$ cat src/rtl/fetch_pkg.sv
// Shared widths, halt encoding and FSM states for the instruction fetch unit.
// Pure declarations: no logic, no latency.
package fetch_pkg;

  localparam int DEF_ADDR_W = 5;
  localparam int DEF_DATA_W = 16;
  localparam logic [DEF_DATA_W-1:0] DEF_HALT_WORD = 16'hFFFF;

  typedef enum logic [1:0] {
    IDLE  = 2'd0,
    FETCH = 2'd1,
    HALT  = 2'd2
  } state_e;

endpackage

$ cat src/rtl/fetch_buffer.sv
// 2-entry shift FIFO of {pc, data}; head is always entry 0 and holds its last value when empty.
// Zero-latency head; push+pop in the same cycle is allowed at any occupancy, flush drops all.
module fetch_buffer
  import fetch_pkg::*;
#(
  parameter int ADDR_W = DEF_ADDR_W,
  parameter int DATA_W = DEF_DATA_W
) (
  input  logic              clock_i,
  input  logic              reset_n_i,
  input  logic              push_i,
  input  logic [ADDR_W-1:0] push_pc_i,
  input  logic [DATA_W-1:0] push_data_i,
  input  logic              pop_i,
  input  logic              flush_i,
  output logic [1:0]        count_o,
  output logic [ADDR_W-1:0] head_pc_o,
  output logic [DATA_W-1:0] head_data_o
);

  localparam int EW = ADDR_W + DATA_W;

  logic [1:0]    count_q, count_d;
  logic [EW-1:0] e0_q, e0_d;
  logic [EW-1:0] e1_q, e1_d;
  logic [EW-1:0] in_ent;

  assign in_ent = {push_pc_i, push_data_i};

  always_comb begin
    count_d = count_q;
    e0_d    = e0_q;
    e1_d    = e1_q;
    if (flush_i) begin
      // Entries are left untouched so the head outputs keep their last value.
      count_d = 2'd0;
    end else begin
      unique case ({push_i, pop_i})
        2'b11: begin
          if (count_q == 2'd2) begin
            e0_d = e1_q;
            e1_d = in_ent;
          end else begin
            e0_d = in_ent;
          end
        end
        2'b01: begin
          if (count_q == 2'd2) e0_d = e1_q;
          count_d = count_q - 2'd1;
        end
        2'b10: begin
          if (count_q == 2'd0) e0_d = in_ent;
          else                 e1_d = in_ent;
          count_d = count_q + 2'd1;
        end
        default: ;
      endcase
    end
  end

  always_ff @(posedge clock_i or negedge reset_n_i) begin
    if (!reset_n_i) begin
      count_q <= 2'd0;
      e0_q    <= '0;
      e1_q    <= '0;
    end else begin
      count_q <= count_d;
      e0_q    <= e0_d;
      e1_q    <= e1_d;
    end
  end

  assign count_o     = count_q;
  assign head_pc_o   = e0_q[EW-1:DATA_W];
  assign head_data_o = e0_q[DATA_W-1:0];

endmodule

$ cat src/rtl/instruction_fetch.sv
// Fetches words from instruction memory once loading completes and hands {data, pc} to decode.
// First word valid 3 edges after load_complete; credit rule stops issue when buffer + in-flight would exceed 2.
module instruction_fetch
  import fetch_pkg::*;
#(
  parameter int ADDR_W = DEF_ADDR_W,
  parameter int DATA_W = DEF_DATA_W,
  parameter logic [DATA_W-1:0] HALT_WORD = DEF_HALT_WORD
) (
  input  logic              clock,
  input  logic              reset_n,
  input  logic              load_complete,
  output logic [ADDR_W-1:0] mem_addr,
  output logic              mem_read,
  input  logic [DATA_W-1:0] mem_read_data,
  input  logic              branch_valid,
  input  logic [ADDR_W-1:0] branch_target,
  output logic              instr_valid,
  input  logic              instr_ready,
  output logic [DATA_W-1:0] instr_data,
  output logic [ADDR_W-1:0] instr_pc,
  output logic              halted
);

  state_e            state_q, state_d;
  logic [ADDR_W-1:0] pc_q, pc_d;
  logic [ADDR_W-1:0] inflight_pc_q, inflight_pc_d;
  logic              inflight_q, inflight_d;
  logic              stop_q, stop_d;

  logic [1:0] buf_count;
  logic [2:0] occupancy;
  logic       pop, branch_take, resp_wr, halt_xfer;

  assign instr_valid = (buf_count != 2'd0);
  assign pop         = instr_valid & instr_ready;
  assign branch_take = (state_q == FETCH) & branch_valid;
  // Responses arriving after the halt word was buffered, or during a redirect, are dropped.
  assign resp_wr     = inflight_q & ~branch_take & ~stop_q;
  assign halt_xfer   = pop & (instr_data == HALT_WORD);
  assign occupancy   = {1'b0, buf_count} + {2'b00, inflight_q} - {2'b00, pop};
  assign mem_read    = (state_q == FETCH) & ~stop_q & ~branch_valid & (occupancy < 3'd2);
  assign mem_addr    = pc_q;
  assign halted      = (state_q == HALT);

  always_comb begin
    state_d       = state_q;
    pc_d          = pc_q;
    inflight_d    = mem_read;
    inflight_pc_d = inflight_pc_q;
    stop_d        = stop_q;

    unique case (state_q)
      IDLE:    if (load_complete) state_d = FETCH;
      FETCH:   if (halt_xfer)     state_d = HALT;
      HALT:    state_d = HALT;
      default: state_d = IDLE;
    endcase

    if (branch_take) begin
      pc_d   = branch_target;
      stop_d = 1'b0;
    end else begin
      if (resp_wr && (mem_read_data == HALT_WORD)) stop_d = 1'b1;
      if (mem_read) begin
        pc_d          = pc_q + ADDR_W'(1);
        inflight_pc_d = pc_q;
      end
    end
  end

  always_ff @(posedge clock or negedge reset_n) begin
    if (!reset_n) begin
      state_q       <= IDLE;
      pc_q          <= '0;
      inflight_pc_q <= '0;
      inflight_q    <= 1'b0;
      stop_q        <= 1'b0;
    end else begin
      state_q       <= state_d;
      pc_q          <= pc_d;
      inflight_pc_q <= inflight_pc_d;
      inflight_q    <= inflight_d;
      stop_q        <= stop_d;
    end
  end

  fetch_buffer #(
    .ADDR_W(ADDR_W),
    .DATA_W(DATA_W)
  ) u_buf (
    .clock_i    (clock),
    .reset_n_i  (reset_n),
    .push_i     (resp_wr),
    .push_pc_i  (inflight_pc_q),
    .push_data_i(mem_read_data),
    .pop_i      (pop),
    .flush_i    (branch_take),
    .count_o    (buf_count),
    .head_pc_o  (instr_pc),
    .head_data_o(instr_data)
  );

endmodule

$ cat config.mk
export PLATFORM = asap7
export DESIGN_NAME = instruction_fetch
export DESIGN_NICKNAME = d
export VERILOG_FILES = /design/src/rtl/fetch_pkg.sv /design/src/rtl/fetch_buffer.sv /design/src/rtl/instruction_fetch.sv
export SDC_FILE = /design/constraint.sdc
export NUM_CORES = 1
export LEC_CHECK = 0
export BUFFER_PORTS_ARGS = -buffer_cell BUFx3_ASAP7_75t_R
export CORE_MARGIN = 1
export CORE_UTILIZATION = 25
export CORNER = TC
export CTS_BUF_LIST = BUFx2_ASAP7_75t_R
export DETAILED_ROUTE_END_ITERATION = 16
export HOLD_SLACK_MARGIN = 5.0
export PLACE_DENSITY = 0.53
export SYNTH_ARGS = -nofsm -noshare
export SYNTH_HDL_FRONTEND = slang
export SYNTH_HIERARCHICAL = 1
export SYNTH_MINIMUM_KEEP_SIZE = 0
export SYNTH_SLANG_ARGS = --single-unit
$ cat constraint.sdc
# times in ps, capacitances in fF
create_clock -name clock -period 460 [get_ports clock]
set_input_delay 0 -clock clock [delete_from_list [all_inputs] [get_ports clock]]
set_output_delay 0 -clock clock [all_outputs]
set_load 10 [all_outputs]
==> out/results.txt <==
Status: finished, final reports clean
Max-cap violations: 0
Post-synthesis xor/xnor area fraction: 1.042%
Final hold vios: 0
DIE WIDTH: 15.59 um
Top cells by area, synth: DFFASRHQNx1 (48%), OA21x2 (11%), AO21x1 (9.9%)
Netlist cell types: 29
DRC: 0
Power per cell area: 14,140 nW/um^2
DR vias: 3,697
Worst skew pair latency: 62 ps
P_sw: 0.3766 mW
Slew of the pin with the lowest slew margin: 158.7 ps
Setup crit end kind: flop
Peak supply drop: 0.002804 V
Net count reported at finish: 561
Critical path class: reg -> reg
Area share of fa/ha/maj cells after synthesis: 0%
Vias in the first global route: 3,489
Peak Freq: 2383 MHz
Gp weighted congestion: 0.5394
Tot GR Track Use: 5.654%
Slew Limit Headroom: 50.40%
DR WL/cell: 1.725 um
Critical Path Most Common Cell: OA21x2
CTS Root Cell: BUFx2
Pint: 0.5015 mW
Yosys top cell area share: 47.63%
Mapped cell area: 46.16 um^2
IO Port Bufs: 54
Req. time, crit path: 502 ps
Area leader, netlist: DFFASRHQNx1
P&R area growth vs syn: 34.56%
Post-CTS Setup Repair Bufs: 0
Crit path cell chain: INVx2 > OR3x1 > AND3x1 > INVx1 > OA211x2 > NOR2x1 > OA21x2 > OA21x2
Clock power share: 9.1%
Longest Clk Path Bufs: 2
Ports: 55
TritonCTS clock tree: done
Slowest CP cell: NOR2x1
Sequential cell area fraction in the yosys report: 47.63%
Final ANT Viol Nets: 0
Yosys Warn Count: 33
FF+latch count, synth: 58
Crit Path Max Fanout: 22
Final count of pins violating max slew: 0
Post-CTS Hold Buffers: 76
Most frequent cell after synthesis: INVx1
Mean Syn Cell Area: 0.1334 um^2
Peak per-stage delay on the critical path: 86 ps
Compound-cell area share of the yosys netlist: 23.85%
Total wire length: 1104 um
ANT cells: 0
Layout cell share with drive strength beyond 1: 42.41%
Initial core utilization: 25.23%
GRT overflow: 0
Final count of negative-setup-slack endpoints: 0
Core ar.: 183.0 um^2
TritonCTS Buffers: 9
Main synth FF type: DFFASRHQNx1
Max H-tree Level: 3
Syn Inst Count: 346
Post-Route Utilization: 33.94%
Combinational power share: 59.4%
Final min period: 419.7 ps
Main combinational cell family by area after synthesis: compound AO/OA/AOI/OAI gates
Sum Neg Setup Slack: 0 ps
Largest net degree at the start of global routing: 59
Critical path's top delay family: simple AND/OR/NAND/NOR gates
Drt first pass iters: 4
Clock sinks: 58
RSZ-0062 raised after global routing: false
HPWL Detailed: 761.6 um
Simple-gate area share of the yosys netlist: 17.31%
Worst hold slack: 10.55 ps
First-pass GRT wire length: 1746 um
Leak pwr: 42.21 nW
Reg power frac: 31.4%
Cell Rows: 50
CTS clk-pin slew, worst paths: 27 ps
Starting DRT DRC Count: 42
Drt via density: 5.777
Post-route cell area: 62.11 um^2
Leading cell types by count after synthesis: INVx1 (62), DFFASRHQNx1 (58), AO21x1 (52), OA21x2 (49), OR3x1 (26)
Die Area: 243.0 um^2
Worst Path Buf+Inv: 2
Post-synth ARST share: 100.0%
Crit path launch type: flop
Die Height: 15.59 um
Switching Fraction: 42.88%
Placed cell area: 54.85 um^2
Clk_skew: 6.116 ps
Hold Crit Class: in -> reg
CP arrival: 462 ps
Final period util: 91.24%
==> layout by cell type (no fill, tap or decap), types with 4 or more instances in the layout <==
| master | count |
|---|---|
| NAND2x1 | 6 |
| AO21x1 | 52 |
| NOR2x1 | 25 |
| OR3x1 | 26 |
| BUFx3 | 58 |
| AND4x1 | 8 |
| INVx2 | 5 |
| BUFx2 | 94 |
| OA21x2 | 49 |
| OA211x2 | 4 |
| AND3x1 | 4 |
| INVx1 | 62 |
| DFFASRHQNx1 | 58 |
| AND2x2 | 9 |
| TIEHIx1 | 58 |
==> power by group through the flow <==
| stage | clock network, mW | logic (mW) | registers, mW |
|---|---|---|---|
| finish | 0.0803 | 0.522 | 0.276 |
| global placement | 0 | 0.487 | 0.280 |
| floorplan | 0 | 0.413 | 0.277 |
| CTS | 0.0830 | 0.522 | 0.276 |
| global route | 0.0884 | 0.543 | 0.280 |
| detailed placement | 0 | 0.488 | 0.281 |
==> metrics by stage <==
stage          std cells  power [mW]  setup WS, ps
2_1_floorplan        402      0.6903         111.1
3_3_place_gp         541      0.7673         53.83
3_5_place_dp         541      0.7687         50.96
4_1_cts              633      0.8806         47.20
5_1_grt              640      0.9115         28.16
6_report             640      0.8781         40.29
==> state kept, by name, summed over array words and instances (netlist names) <==
signal         count
state_q            2
u_buf/e0_q        21
mem_addr           5
inflight_pc_q      5
stop_q             1
u_buf/count_o      2
u_buf/e1_q        21
inflight_q         1
==> logic make-up (layout without fill, tap and decap cells) <==
group,count (synthesis),after routing
simple gates,88,88
compound gates,112,112
other cells,2,58
buf+inv,83,221
xor+xnor,3,3
flops,58,58
==> final cells by class <==
type                       instances  area (um^2)
fill                             893        120.9
sequential                        58        21.99
multi-input combinational        203        19.48
timing repair buffer             141        11.23
tap                              100        2.916
inverter                          64        2.858
tie                               58        2.537
clock buffer                      12       0.8748
clock inverter                     4       0.2333
==> layer usage <==
metal,vias to the layer above,GRT usage [%],routed length [um]
M7,-,0,0
M6,0,0,0
M2,2003,13.10,447
M1,1460,-,-
M3,183,11.08,538
M4,51,1.240,71
M5,0,2.277,47
==> final timing paths <==
| kind | slack (ps) | startpoint | end | cells past startpoint |
|---|---|---|---|---|
| setup / recovery | 40 | state_q[1] | u_buf/e0_q[10] | 8 |
| hold / removal | 11 | mem_read_data[1] | u_buf/e1_q[1] | 5 |
| setup reg to reg | 40 | state_q[1] | u_buf/e0_q[10] | 8 |
| hold reg to reg | 66 | u_buf/e0_q[13] | u_buf/e0_q[13] | 2 |
| max in group asynchronous | 405 | reset_n | inflight_pc_q[3] | 6 |
| min in group asynchronous | 16 | reset_n | u_buf/e0_q[6] | 6 |
==> worst register-to-register path: stages (launching register included) <==
cell and delay, ps:
DFFASRHQNx1 79, INVx2 18, OR3x1 21, AND3x1 42, INVx1 21, OA211x2 62
NOR2x1 92, OA21x2 47, OA21x2 21
No activity file was read; power rests on OpenSTA's default activity.
